--- config.mk ---
export PLATFORM = asap7
export DESIGN_NAME = bank_cmd_arbiter
export DESIGN_NICKNAME = d
export VERILOG_FILES = /design/src/rtl/bank_cmd_arbiter.sv
export SDC_FILE = /design/constraint.sdc
export NUM_CORES = 1
export LEC_CHECK = 0
export BUFFER_PORTS_ARGS = -buffer_cell BUFx3_ASAP7_75t_R
export CAP_MARGIN = 0
export CORE_UTILIZATION = 30
export CORNER = TC
export DETAILED_ROUTE_END_ITERATION = 10
export HOLD_SLACK_MARGIN = 2.0
export PLACE_DENSITY = 0.46
export SLEW_MARGIN = 20
export SYNTH_ARGS = -nofsm -noshare
export SYNTH_HDL_FRONTEND = slang
export SYNTH_SLANG_ARGS = --single-unit
--- constraint.sdc ---
# times in ps, capacitances in fF
create_clock -name clk -period 540 [get_ports clk]
set_clock_uncertainty 5 [all_clocks]
set_input_delay 108 -clock clk [delete_from_list [all_inputs] [get_ports clk]]
set_output_delay 108 -clock clk [all_outputs]
set_load 1 [all_outputs]
--- src/rtl/bank_cmd_arbiter.sv ---
// Round-robin command arbiter for bank requesters.
// Each grant is offered until the bus accepts it or the requester withdraws.
// Every accepted grant is followed by a fixed idle gap.
module bank_cmd_arbiter #(
    parameter int unsigned NUM_BNK_TOT = 16,
    parameter int unsigned GAP_CYCLES  = 2
) (
    input  logic                   clk,
    input  logic                   rst_n,
    input  logic [NUM_BNK_TOT-1:0] req_i,
    input  logic                   ready_i,
    output logic [NUM_BNK_TOT-1:0] grant_o,
    output logic                   valid_o,
    output logic [3:0]             grant_idx_o,
    output logic [3:0]             ptr_o,
    output logic                   busy_o
);

    localparam logic [3:0] LastIdx = 4'(NUM_BNK_TOT - 1);
    localparam logic [3:0] GapInit = (GAP_CYCLES > 0) ? 4'(GAP_CYCLES - 1) : 4'd0;
    localparam logic [NUM_BNK_TOT-1:0] OneBit = NUM_BNK_TOT'(1);

    typedef enum logic [1:0] {StIdle, StOffer, StGap} state_e;

    state_e                   state_q, state_d;
    logic [NUM_BNK_TOT-1:0]   grant_q, grant_d;
    logic                     valid_q, valid_d;
    logic [3:0]               idx_q, idx_d;
    logic [3:0]               ptr_q, ptr_d;
    logic [3:0]               gap_q, gap_d;

    logic [2*NUM_BNK_TOT-1:0] req_dbl;
    logic [NUM_BNK_TOT-1:0]   req_rot;
    logic [4:0]               sel_sum;
    logic [3:0]               sel_idx;
    logic                     sel_found;

    // Pick the first requester at or cyclically above ptr by rotating req so ptr lands on bit 0.
    always_comb begin
        req_dbl   = {req_i, req_i} >> ptr_q;
        req_rot   = req_dbl[NUM_BNK_TOT-1:0];
        sel_found = 1'b0;
        sel_sum   = 5'd0;
        for (int j = 0; j < int'(NUM_BNK_TOT); j++) begin
            if (!sel_found && req_rot[j]) begin
                sel_found = 1'b1;
                sel_sum   = {1'b0, ptr_q} + 5'(j);
            end
        end
        // Explicit wrap keeps non-power-of-two bank counts correct.
        if (sel_sum >= 5'(NUM_BNK_TOT)) begin
            sel_sum = sel_sum - 5'(NUM_BNK_TOT);
        end
        sel_idx = sel_sum[3:0];
    end

    // Next-state logic; every register holds unless a transition says otherwise.
    always_comb begin
        state_d = state_q;
        grant_d = grant_q;
        valid_d = valid_q;
        idx_d   = idx_q;
        ptr_d   = ptr_q;
        gap_d   = gap_q;
        case (state_q)
            StIdle: begin
                if (sel_found) begin
                    grant_d = OneBit << sel_idx;
                    idx_d   = sel_idx;
                    valid_d = 1'b1;
                    state_d = StOffer;
                end
            end
            StOffer: begin
                if (valid_q && ready_i) begin
                    ptr_d   = (idx_q == LastIdx) ? 4'd0 : idx_q + 4'd1;
                    valid_d = 1'b0;
                    grant_d = '0;
                    if (GAP_CYCLES > 0) begin
                        state_d = StGap;
                        gap_d   = GapInit;
                    end else begin
                        state_d = StIdle;
                    end
                end else if (!(|(req_i & grant_q))) begin
                    // Requester withdrew before acceptance: drop the offer, keep ptr.
                    valid_d = 1'b0;
                    grant_d = '0;
                    state_d = StIdle;
                end
            end
            StGap: begin
                if (gap_q == 4'd0) begin
                    state_d = StIdle;
                end else begin
                    gap_d = gap_q - 4'd1;
                end
            end
            default: begin
                state_d = StIdle;
            end
        endcase
    end

    // State and output registers with asynchronous clear.
    always_ff @(posedge clk or negedge rst_n) begin
        if (!rst_n) begin
            state_q <= StIdle;
            grant_q <= '0;
            valid_q <= 1'b0;
            idx_q   <= 4'd0;
            ptr_q   <= 4'd0;
            gap_q   <= 4'd0;
        end else begin
            state_q <= state_d;
            grant_q <= grant_d;
            valid_q <= valid_d;
            idx_q   <= idx_d;
            ptr_q   <= ptr_d;
            gap_q   <= gap_d;
        end
    end

    assign grant_o     = grant_q;
    assign valid_o     = valid_q;
    assign grant_idx_o = idx_q;
    assign ptr_o       = ptr_q;
    assign busy_o      = (state_q != StIdle);

endmodule

* Yosys cells after proc, flatten, opt, wreduce, memory -nomap -nowiden
Cells that the tools add are included.
** Word-level totals
- Register bits after elaboration :: 31
- Input bits :: 19
- Logic and storage cells :: 128
** Operators by class
- Add/sub/neg operators :: 18
- $lt $le $gt $ge :: 1
- Equal/unequal tests :: 8
- Shift operators :: 2
- Muxes and demuxes :: 50
- Bitwise gates (word level) :: 1
- Reduce and logical (&&, ||, !) cells :: 42
** Operators by type and width (count)
- $mux W5 :: 15
- $mux W16 :: 3
- $add A4 B4 Y5 const B :: 8
- $pmux W16 S2 :: 1
- $shr A32 B4 Y16 :: 1
- $add A4 B3 Y5 const B :: 4
- $mux W4 :: 5
- $mux W1 :: 19
- $and A16 B16 Y16 :: 1
- $logic_and A1 B1 Y1 :: 16
- $reduce_or A16 Y1 :: 1
- $shl A1 B4 Y16 const A :: 1
- $logic_not A1 Y1 :: 15
- $add A4 B2 Y5 const B :: 2
- $reduce_and A3 Y1 :: 3
- $mux W2 :: 4
- $ne A2 B2 Y1 const B :: 4
- $pmux W4 S2 :: 1
- $sub A4 B1 Y4 const B :: 2
- $pmux W2 S3 :: 1
- $reduce_bool A2 Y1 :: 3
- $add A4 B1 Y5 const B :: 1
- $ge A5 B5 Y1 const B :: 1
- $add A4 B1 Y4 const B :: 1
- other kinds (8) :: 9

* Longest topological paths before layout
Gate-level depths: netlist (run 1).
- Depth after elaboration :: 52
- Gate-level depth with buffers :: 16
- Depth with buffers taken out :: 11

* Worst setup path after synthesis (run 1)
Ideal clock, no wire load.
- Path kind :: input-to-reg
- Start :: input req_i[14]
- End :: register grant_q[12] (netlist: grant_o[12])
- Setup time :: 21.2 ps
- Arrival :: 483.2 ps
- Data required time :: 513.8 ps
- Setup slack :: 30.6 ps
- Cell stages on the path :: 12
- Path through :: NAND2x1 -> OA211x2 -> OR3x1 -> OA211x2 -> OA222x2 -> AND5x2 -> AO32x1 -> OA211x2 -> OR4x1 -> BUFx6f -> NOR2x2 -> AO32x2
** On the way
- Longest elaborated chain between the ends :: 52
- Elaborated cells on any way between the ends :: 74
- Classes of those cells :: add/sub (1); order compare (1); eq/ne (2); shift (2); mux (35); bitwise (1); reduce/logical (32)
** RTL lines
- start, declared :: line 10 : input logic [NUM_BNK_TOT-1:0] req_i,
- $shr A32 B4 Y16 :: line 40 : req_dbl = {req_i, req_i} >> ptr_q;
- $mux W1 :: line 45 : if (!sel_found && req_rot[j]) begin
- $logic_not A1 Y1 :: line 45
- $logic_and A1 B1 Y1 :: line 45
- $mux W1 :: line 45
- $logic_not A1 Y1 :: line 45
- $logic_and A1 B1 Y1 :: line 45
- $mux W1 :: line 45
- (+36 left out)
- $logic_not A1 Y1 :: line 45
- $logic_and A1 B1 Y1 :: line 45
- $mux W5 :: line 45
- $sub A4 B1 Y4 or $ge A5 B5 Y1 (tied branches) :: line 52, 51
- $mux W4 :: line 51 : if (sel_sum >= 5'(NUM_BNK_TOT)) begin
- $shl A1 B4 Y16 :: line 68 : grant_d = OneBit << sel_idx;
- $mux W16 :: line 67 : if (sel_found) begin
- $pmux W16 S2 :: line 65 : case (state_q)
- end signal, assigned :: line 116 : grant_q <= grant_d;
- end, declared :: line 26 : logic [NUM_BNK_TOT-1:0] grant_q, grant_d;
Parallel ways exist; a longest one is shown, timed or not. The select of a mux whose other input is x is not followed.
A chain may end at the register's enable or synchronous reset.

* Worst setup path in the final report (run 1)
- Start :: register ptr_q[1] (netlist: ptr_o[1])
- End :: register grant_q[14] (netlist: grant_o[14])
** On the way
- Longest elaborated chain between the ends :: 52
- Elaborated cells on any way between the ends :: 86
- Classes of those cells :: add/sub (16); order compare (1); eq/ne (1); shift (2); mux (35); reduce/logical (31)
** RTL lines
- start, declared :: line 29 : logic [3:0] ptr_q, ptr_d;
- start signal, assigned :: line 119 : ptr_q <= ptr_d;
- $shr A32 B4 Y16 :: line 40
- $mux W1 :: line 45
- $logic_not A1 Y1 :: line 45
- $logic_and A1 B1 Y1 :: line 45
- $mux W1 :: line 45
- $logic_not A1 Y1 :: line 45
- $logic_and A1 B1 Y1 :: line 45
- $mux W1 :: line 45
- (+36 left out)
- $logic_not A1 Y1 :: line 45
- $logic_and A1 B1 Y1 :: line 45
- $mux W5 :: line 45
- $sub A4 B1 Y4 or $ge A5 B5 Y1 (tied branches) :: line 52, 51
- $mux W4 :: line 51
- $shl A1 B4 Y16 :: line 68
- $mux W16 :: line 67
- $pmux W16 S2 :: line 65
Parallel ways exist; a longest one is shown, timed or not. The select of a mux whose other input is x is not followed.

==> impl_metrics.csv, run 1 <==
group,metric,value,unit
run_status,status,"finished, final reports clean",
worst_setup_path,path_max_fanout,12,
finish,multi_input_area,45.2,µm²
timing,drv_slew,0,
worst_setup_path,arrival,565,ps
timing,fin_crit,531,ps
power,combPwrFrac,87.9,%
worst_setup_path,required,574,ps
yosys,synth_cell_types,49,
power,p_total,1.32,mW
timing,period_share,98.4,%
finish,seq_area,11.8,µm²
timing,rsz0062_at_grt,"yes",
yosys,syn_inst,515,
worst_setup_path,worstSetupEndpointType,"flip-flop",
route,drt_iter0_markers,73,
floorplanning,die_area,267,µm²
route,routed_via_density,7.95,
global_routing,grt_pass1_wl,2840,µm
placement,numPortBuffers,44,
timing,fmax,1880,MHz
placement,dpl_cell_area,73.3,µm²
route,drt-total-wl,1960,µm
timing,tightest_slew,114,ps
worst_setup_path,worstSetupPathType,"flip-flop to flip-flop",
run,max_cap_violations,0,
yosys,synthTopCellsByArea,"DFFASRHQNx1, OA211x2, AND3x1",
finish,final_design_area_no_fill,76.3,µm²
floorplanning,rows,52,
global_routing,overflow,0,
timing,slew_headroom,64.4,%
clocking,path_clk_slew,24,ps
power,p_int,0.660,mW
route,first_pass_iters,3,
global_routing,grt_max_degree,43,
worst_setup_path,start_kind,"flip-flop",
yosys,synth.avg_cell_area,0.120,µm²
route,postRouteAntennaNets,0,
finish,nets,660,
yosys,synth_top_area_cell,"DFFASRHQNx1",
worst_setup_path,path_cells,"BUFx10, BUFx12f, NAND2x2, OA211x2, NOR3x1, OR4x1, AOI22x1, BUFx3, AND5x2, OA21x2, OR4x1, BUFx3, OA31x2, AND2x2, AO32x1",
clocking,cts_tree,"built",
finish,areaGrowthSynthToFinish,23.7,%
clocking,cts-root-buf,"BUFx4",
clocking,cts_buffers,5,
power,leakagePower,61.0,nW
floorplanning,initial_utilization,30.7,%
route,drc,0,
power,p_per_area,17200,mW/mm²
hold_path,min_path_type,"input port to async pin",
timing,finalSetupViolations,0,
finish,fill_cells,1038,
placement,hpwlAfterDp,1540,µm
clocking,h-tree-depth,2,
finish,final_util,38.0,%
finish,layout-drive-gt1-share,42.2,%
floorplanning,fp.dieW,16.3,µm
yosys,ys_async_sr_fraction,100,%
finish,n_antenna_cell,0,
floorplanning,ios,45,
power,peakVddDrop,3.31,mV
clocking,clkLatencyLatePin,56,ps
finish,layout_common_cells,"BUFx3, INVx1, OA211x2",
global_routing,grt_pass1_vias,4970,
placement,finalWeightedCongestion,0.574,
finish,layout_commonest_cell,"BUFx3",
yosys,yosysTopAreaCellShare,19.1,%
yosys,synth_ff_type,"DFFASRHQNx1",
route,routedWlPerCell,2.62,µm
global_routing,grt_usage,8.48,%
worst_setup_path,crit_slowest_cell,"DFFASRHQNx1",
clocking,cts.sinks,31,
clocking,clockBufferDepth,2,
floorplanning,die_h,16.3,µm
yosys,syn_area,61.7,µm²
power,switchingPower,0.656,mW
worst_setup_path,slowest_delay,67,ps
route,routed-via-count,5933,
power,power_frac_seq,8.1,%
worst_setup_path,path_buf_inv,4,
worst_setup_path,cp_top_family,"simple AND/OR/NAND/NOR gates",
yosys,ys_warn_count,1,
yosys,ys_seq_area_share,19.1,%
yosys,synth_seq_cells,31,
timing,hold_violations,0,
floorplanning,core,201,µm²
power,clock_power_share,4.0,%
power,swShare,49.9,%
clocking,cts_hold_buf,0,
timing,worst_hold_slack,54.3,ps
## cell usage after synthesis, drive strengths merged (3+ instances only)
library cell	n
NOR3	15
XNOR2	8
AOI22	5
OR4	15
AO32	22
OA31	3
AO211	4
BUF	35
OAI21	10
NAND2	32
INV	53
DFFASRHQN	31
AND2	22
AND4	15
AND5	5
AOI211	9
OA211	40
OA222	4
AND3	32
OA21	26
OR2	6
AO21	26
AO22	18
AO31	3
AOI21	9
OR3	31
NOR2	22
## routing by layer
layer | GRT usage (%) | share of wire (%) | up-vias | wire [µm]
M1 | - | - | 2184 | -
M2 | 20.3 | 40 | 3388 | 787
M3 | 17.8 | 51 | 344 | 993
M4 | 1.79 | 8.3 | 17 | 163
M5 | 0.877 | 0.72 | 0 | 14
M6 | 0 | 0 | 0 | 0
M7 | 0 | 0 | - | 0
## registers in the layout, indices dropped and copies added (netlist names)
signal,count
state_q,2
grant_o,16
valid_o,1
gap_q,4
ptr_o,4
grant_idx_o,4
## metrics by stage
stage | setup TNS, ps | instances | setup WS [ps]
CTS | 0 | 732 | 5.82
floorplan | 0 | 545 | 30.6
global placement | -2.50 | 724 | -1.69
global route | -37.4 | 746 | -6.51
detailed placement | -7.89 | 724 | -2.93
finish | 0 | 746 | 8.62
## path summary, 6_finish.rpt
check                                startpoint                       to  slack [ps]  cells past startpoint
max                        ptr_o[1]$_DFFE_PN0P_  grant_o[14]$_DFFE_PN0P_           9                     15
min                                       rst_n   grant_o[2]$_DFFE_PN0P_          54                      1
max reg2reg                ptr_o[1]$_DFFE_PN0P_  grant_o[14]$_DFFE_PN0P_           9                     15
min reg2reg                gap_q[3]$_DFFE_PN0P_     gap_q[3]$_DFFE_PN0P_          62                      1
max in group asynchronous                 rst_n     gap_q[3]$_DFFE_PN0P_         446                      1
min in group clk           gap_q[3]$_DFFE_PN0P_     gap_q[3]$_DFFE_PN0P_          62                      1
## kinds of logic (layout without fill, tap and decap cells)
kind of cell    count (synthesis)  count (layout)  synth area share (%)
xor+xnor                        9               9                  2.34
flops                          31              31                  19.1
simple gates                  198             199                  31.6
compound gates                188             189                  38.3
other cells                     1              31                0.0709
buf+inv                        88             183                  8.65
## layout make-up
class,instances,area share [%]
Timing Repair Buffer,122,15.3
Sequential cell,31,15.4
Multi-Input combinational cell,397,59.3
Clock buffer,6,0.936
Inverter,53,3.08
Tie cell,31,1.78
Clock inverter,2,0.229
Tap cell,104,3.97
## power groups by stage
stage	sequential (mW)	combinational [mW]	clock [mW]
2_1_floorplan	0.105	0.822	0
3_3_place_gp	0.107	1.10	0
3_5_place_dp	0.107	1.10	0
4_1_cts	0.106	1.10	0.0536
5_1_grt	0.108	1.20	0.0559
6_report	0.106	1.16	0.0531
## what timing repair did
| item | in CTS | in global routing |
|---|---|---|
| resized for setup | 1 | 15 |
| endpoints found under the setup margin | 1 | 18 |
| setup buffers | 0 | 8 |
| cloned | 0 | 6 |
| pin swaps | 0 | 10 |
No activity file was read; power rests on OpenSTA's default activity.
==> run 2: changes to the inputs <==
PLACE_DENSITY = 0.54   (was 0.46)
==> run 2 against run 1 <==
Sequential cell count unchanged. Total power down 5.8%. Critical path depth down 3. First-iteration DRC count up 150%. Maximum frequency up 0.73%. Final cell count down 2.7%. Clock power about the same. Critical endpoint is now grant_o[3]$_DFFE_PN0P_. Largest power group unchanged.
==> impl_metrics.csv, run 2 (same netlist as run 1, synthesis figures left out) <==
group,metric,value,unit
global_routing,overflow,0,
clocking,cts_tree,"built",
worst_setup_path,path_max_fanout,18,
route,routed-via-count,5690,
route,route.m4.wl,170,µm
power,switchingPower,0.628,mW
power,p_per_area,16800,mW/mm²
finish,nets,640,
floorplanning,ios,45,
clocking,cts_buffers,5,
finish,final_util,36.8,%
finish,layout_common_cells,"BUFx3, INVx1, OA211x2",
worst_setup_path,r2r_setup_slack,12,ps
clocking,h-tree-depth,2,
global_routing,grt_usage,8.26,%
run_status,status,"finished, final reports clean",
floorplanning,die_h,16.3,µm
timing,rsz0062_at_grt,"no",
route,route.m3.wl,933,µm
clocking,clkLatencyLatePin,54,ps
hold_path,min_path_type,"input port to async pin",
run,max_cap_violations,0,
worst_setup_path,worstSetupPathType,"flip-flop to flip-flop",
power,swShare,50.6,%
route,routed_via_density,7.84,
finish,areaGrowthSynthToFinish,19.8,%
placement,post-place-cells,712,
finish,largest_register_ffs,16,
placement,numPortBuffers,44,
timing,fmax,1900,MHz
finish,layout-drive-gt1-share,39.2,%
clocking,cts.sinks,31,
timing,tightest_slew,96.9,ps
placement,finalWeightedCongestion,0.566,
route,drt-total-wl,1860,µm
timing,fin_crit,528,ps
route,routedWlPerCell,2.56,µm
clocking,path_clk_slew,20,ps
clocking,clockBufferDepth,2,
finish,n_antenna_cell,0,
finish,instances_no_fill,726,
power,power_frac_seq,8.5,%
timing,hold_violations,0,
floorplanning,core,201,µm²
worst_setup_path,arrival,571,ps
route,drt_iter0_markers,179,
floorplanning,die_area,267,µm²
worst_setup_path,required,583,ps
floorplanning,initial_utilization,30.7,%
worst_setup_path,rr_startpoint,"ptr_o[2]$_DFFE_PN0P_",
floorplanning,fp.dieW,16.3,µm
global_routing,grt_pass1_vias,5094,
global_routing,grt_max_degree,43,
timing,period_share,97.7,%
power,combPwrFrac,87.2,%
power,clock_power_share,4.3,%
power,leakagePower,57.7,nW
finish,fill_cells,1026,
worst_setup_path,r2r-end,"grant_o[3]$_DFFE_PN0P_",
timing,finalSetupViolations,0,
clocking,cts-root-buf,"BUFx4",
global_routing,grt_pass1_wl,2810,µm
power,peakVddDrop,2.69,mV
worst_setup_path,worstRegToRegCells,12,
finish,layout_commonest_cell,"BUFx3",
route,postRouteAntennaNets,0,
worst_setup_path,start_kind,"flip-flop",
worst_setup_path,worstSetupEndpointType,"flip-flop",
timing,drv_slew,0,
placement,hpwlAfterDp,1510,µm
route,first_pass_iters,4,
timing,slew_headroom,69.7,%
floorplanning,rows,52,
power,p_int,0.613,mW
route,drc,0,
route,wl_m2,728,µm
==> run 2: cell count changes in the layout (fill, tap and decap cells not counted), sizes merged <==
| cell | before | now |
|---|---|---|
| BUF | 128 | 111 |
| INV | 55 | 53 |
| OA222 | 5 | 4 |
==> run 2: what timing repair did <==
action | CTS | global route
setup endpoints to repair | 0 | 16
hold endpoints to repair | 0 | 0
hold buffers | 0 | 0
setup buffers | 0 | 5
gates resized for setup | 0 | 4
==> run 2: layout make-up <==
cell class / count / area [µm²] / share of cell area [%]
clock buffer: 8 / 0.933 / 1.26
inverter: 53 / 2.33 / 3.16
multi-input combinational: 396 / 44.8 / 60.6
sequential: 31 / 11.8 / 15.9
tap: 104 / 3.03 / 4.10
tie: 31 / 1.36 / 1.84
timing repair buffer: 103 / 9.68 / 13.1
==> run 2: power by group through the flow <==
| stage | clock network, mW | logic (mW) | registers (mW) |
|---|---|---|---|
| after floorplan | 0 | 0.822 | 0.105 |
| after global placement | 0 | 1.05 | 0.107 |
| after detailed placement | 0 | 1.06 | 0.108 |
| after CTS | 0.0539 | 1.06 | 0.106 |
| after global routing | 0.0558 | 1.12 | 0.107 |
| final | 0.0531 | 1.08 | 0.106 |
==> run 2: stage by stage <==
stage | setup slack [ps] | hold slack [ps] | cell area (µm²) | TNS (ps) | total power, mW
after floorplan | 30.6 | 57.8 | 63.0 | 0 | 0.928
after global placement | 5.25 | 60.4 | 72.1 | 0 | 1.16
after detailed placement | -4.18 | 63.9 | 72.1 | -17.1 | 1.16
after CTS | 8.34 | 58.6 | 73.0 | 0 | 1.22
after global routing | 0.169 | 57.1 | 73.9 | 0 | 1.29
final | 12.5 | 56.4 | 73.9 | 0 | 1.24
==> run 2: worst max-delay path by stage <==
stage                          from                 endpoint  slack (ps)  depth (start not counted)
3_5_place_dp              req_i[14]  grant_o[11]$_DFFE_PN0P_          -4                         13
2_1_floorplan             req_i[14]  grant_o[12]$_DFFE_PN0P_          31                         12
4_1_cts        ptr_o[1]$_DFFE_PN0P_  grant_o[11]$_DFFE_PN0P_           8                         14
6_report       ptr_o[2]$_DFFE_PN0P_   grant_o[3]$_DFFE_PN0P_          12                         12
5_1_grt        ptr_o[1]$_DFFE_PN0P_   grant_o[6]$_DFFE_PN0P_         0.2                         16
3_3_place_gp              req_i[14]  grant_o[11]$_DFFE_PN0P_           5                         13
==> run 2: worst max-delay path: stages, from the launching register on <==
cell         delay (ps)
DFFASRHQNx1          65
INVx1                19
BUFx6f               25
OA211x2              52
OR3x1                38
OA211x2              41
OA222x2              42
AND5x2               40
AO32x1               33
OA211x2              31
OR4x1                55
BUFx3                35
AO32x1               31
==> run 2: metal layers <==
layer	vias to the layer above	global-route usage [%]	part of all wire, %
M4	26	1.76	9.1
M7	-	0	0
M1	2138	-	-
M5	0	1.11	1.4
M3	356	17.0	50
M6	0	0	0
M2	3170	20.0	39
==> run 3: changes to the inputs <==
CORE_UTILIZATION = 61   (was 30)
PLACE_DENSITY = 0.89   (was 0.54)
==> run 3 against run 2 <==
Utilization rose by 36 points. Setup slack lost 4.8 ps. Wire length down 14%. Final cell count is 7.3% lower. Sequential share of layout area is 0.77 points higher. Worst hold slack lost 2.5 ps. Critical path depth up 1. Register-to-register slack worse by 5 ps. Count of clock-buffer cells in the layout down 1. Sequential power about the same. Total power fell by 5.3%. Sequential cell count unchanged.
==> impl_metrics.csv, run 3 (same netlist as run 1, synthesis figures left out) <==
group,metric,value,unit
route,first_pass_iters,4,
power,p_total,1.17,mW
route,drc,0,
timing,fmax,1880,MHz
finish,final_design_area_no_fill,70.5,µm²
worst_setup_path,path_max_fanout,9,
worst_setup_path,start_kind,"flip-flop",
placement,hpwlAfterDp,1270,µm
timing,final.setup.tns,0,ps
clocking,cts_tree,"built",
placement,dpl_cell_area,69.5,µm²
route,postRouteAntennaNets,0,
power,switchingPower,0.612,mW
clocking,cts.sinks,31,
timing,tightest_slew,94.5,ps
finish,final_util,72.6,%
hold_path,min_path_type,"input port to async pin",
finish,nets,619,
timing,fin_crit,532,ps
floorplanning,ios,45,
clocking,h-tree-depth,2,
clocking,cts-root-buf,"BUFx2",
worst_setup_path,arrival,563,ps
worst_setup_path,worstSetupEndpointType,"flip-flop",
floorplanning,initial_utilization,63.5,%
power,combPwrFrac,87.2,%
floorplanning,rows,36,
finish,layout_commonest_cell,"BUFx3",
placement,post-place-cells,663,
worst_setup_path,path_cells,"BUFx6f, BUFx3, NAND2x1, OA211x2, OR3x1, AND3x1, OA222x2, AND4x2, OA211x2, OR4x1, OR4x1, NOR2x1, AO32x1",
placement,numPortBuffers,44,
finish,layout-drive-gt1-share,36.9,%
route,route.m4.wl,249,µm
timing,post-route-worst-setup-slack,7.68,ps
worst_setup_path,required,571,ps
power,clock_power_share,3.8,%
clocking,path_clk_slew,33,ps
route,routedWlPerCell,2.37,µm
clocking,clockBufferDepth,2,
route,routed_via_density,8.57,
finish,n_antenna_cell,0,
floorplanning,die_area,145,µm²
global_routing,grt_pass1_wl,2470,µm
global_routing,grt_usage,12.7,%
worst_setup_path,path_buf_inv,2,
floorplanning,die_h,12.1,µm
clocking,clkLatencyLatePin,53,ps
route,route.m3.wl,804,µm
clocking,cts_hold_buf,0,
power,p_int,0.563,mW
route,drt_iter0_markers,168,
clocking,cts_buffers,5,
timing,drv_slew,0,
power,power_frac_seq,9.0,%
worst_setup_path,crit_slowest_cell,"DFFASRHQNx1",
floorplanning,core,97.1,µm²
timing,slew_headroom,70.5,%
global_routing,grt_max_degree,43,
timing,period_share,98.6,%
placement,finalWeightedCongestion,0.683,
worst_setup_path,cp_top_family,"simple AND/OR/NAND/NOR gates",
route,wl_m2,493,µm
finish,layout_common_cells,"BUFx3, INVx1, OA211x2",
finish,instances_no_fill,673,
floorplanning,fp.dieW,12.1,µm
worst_setup_path,worstSetupPathType,"flip-flop to flip-flop",
run,max_cap_violations,0,
timing,worst_hold_slack,53.9,ps
worst_setup_path,slowest_delay,63,ps
route,routed-via-count,5768,
power,peakVddDrop,4.82,mV
timing,rsz0062_at_grt,"no",
run_status,status,"finished, final reports clean",
placement,dp_slack,-4.65,ps
timing,hold_violations,0,
timing,finalSetupViolations,0,
power,swShare,52.1,%
route,drt-total-wl,1600,µm
global_routing,overflow,0,
power,leakagePower,53.7,nW
finish,largest_register_ffs,16,
power,p_per_area,16700,mW/mm²
finish,areaGrowthSynthToFinish,14.3,%
global_routing,grt_pass1_vias,5082,
[run 3: cell count changes in the layout (fill, tap and decap cells not counted), sizes merged]
cell,before,now
INV,53,54
BUF,111,89
[run 3: power by group through the flow]
stage,Combinational (mW),Clock [mW],Sequential (mW)
global route,1.05,0.0458,0.107
finish,1.02,0.0442,0.106
CTS,1.00,0.0438,0.106
detailed placement,0.997,0,0.107
floorplan,0.822,0,0.105
global placement,0.983,0,0.107
[run 3: worst paths after layout]
path	depth (start not counted)	end	slack [ps]	from
min	1	grant_o[0]$_DFFE_PN0P_	54	rst_n
max reg2reg	13	grant_o[7]$_DFFE_PN0P_	8	ptr_o[1]$_DFFE_PN0P_
max	13	grant_o[7]$_DFFE_PN0P_	8	ptr_o[1]$_DFFE_PN0P_
min reg2reg	1	gap_q[3]$_DFFE_PN0P_	62	gap_q[3]$_DFFE_PN0P_
max in group asynchronous	1	gap_q[0]$_DFFE_PN0P_	445	rst_n
min in group clk	1	gap_q[3]$_DFFE_PN0P_	62	gap_q[3]$_DFFE_PN0P_
[run 3: area by class of cell]
cell class,count,area (µm²)
clock buffer,7,0.642
sequential,31,11.8
multi-input combinational,396,44.7
inverter,53,2.35
clock inverter,1,0.0875
tap,72,2.10
tie,31,1.36
fill,458,26.6
timing repair buffer,82,7.55
[run 3: timing repair]
action                                  in CTS  in global routing
endpoints found under the setup margin       1                 17
pin swaps                                    0                  1
gates cloned                                 0                  1
setup buffers                                0                  1
gates resized for setup                      1                  4
[run 3: per-layer routing]
metal | track usage (%) | part of all wire [%] | up-vias
M1 | - | - | 2097
M2 | 29.0 | 31 | 2999
M3 | 26.3 | 50 | 605
M4 | 3.50 | 16 | 65
M5 | 2.75 | 3.1 | 2
M6 | 0 | 0 | 0
M7 | 0 | 0 | -
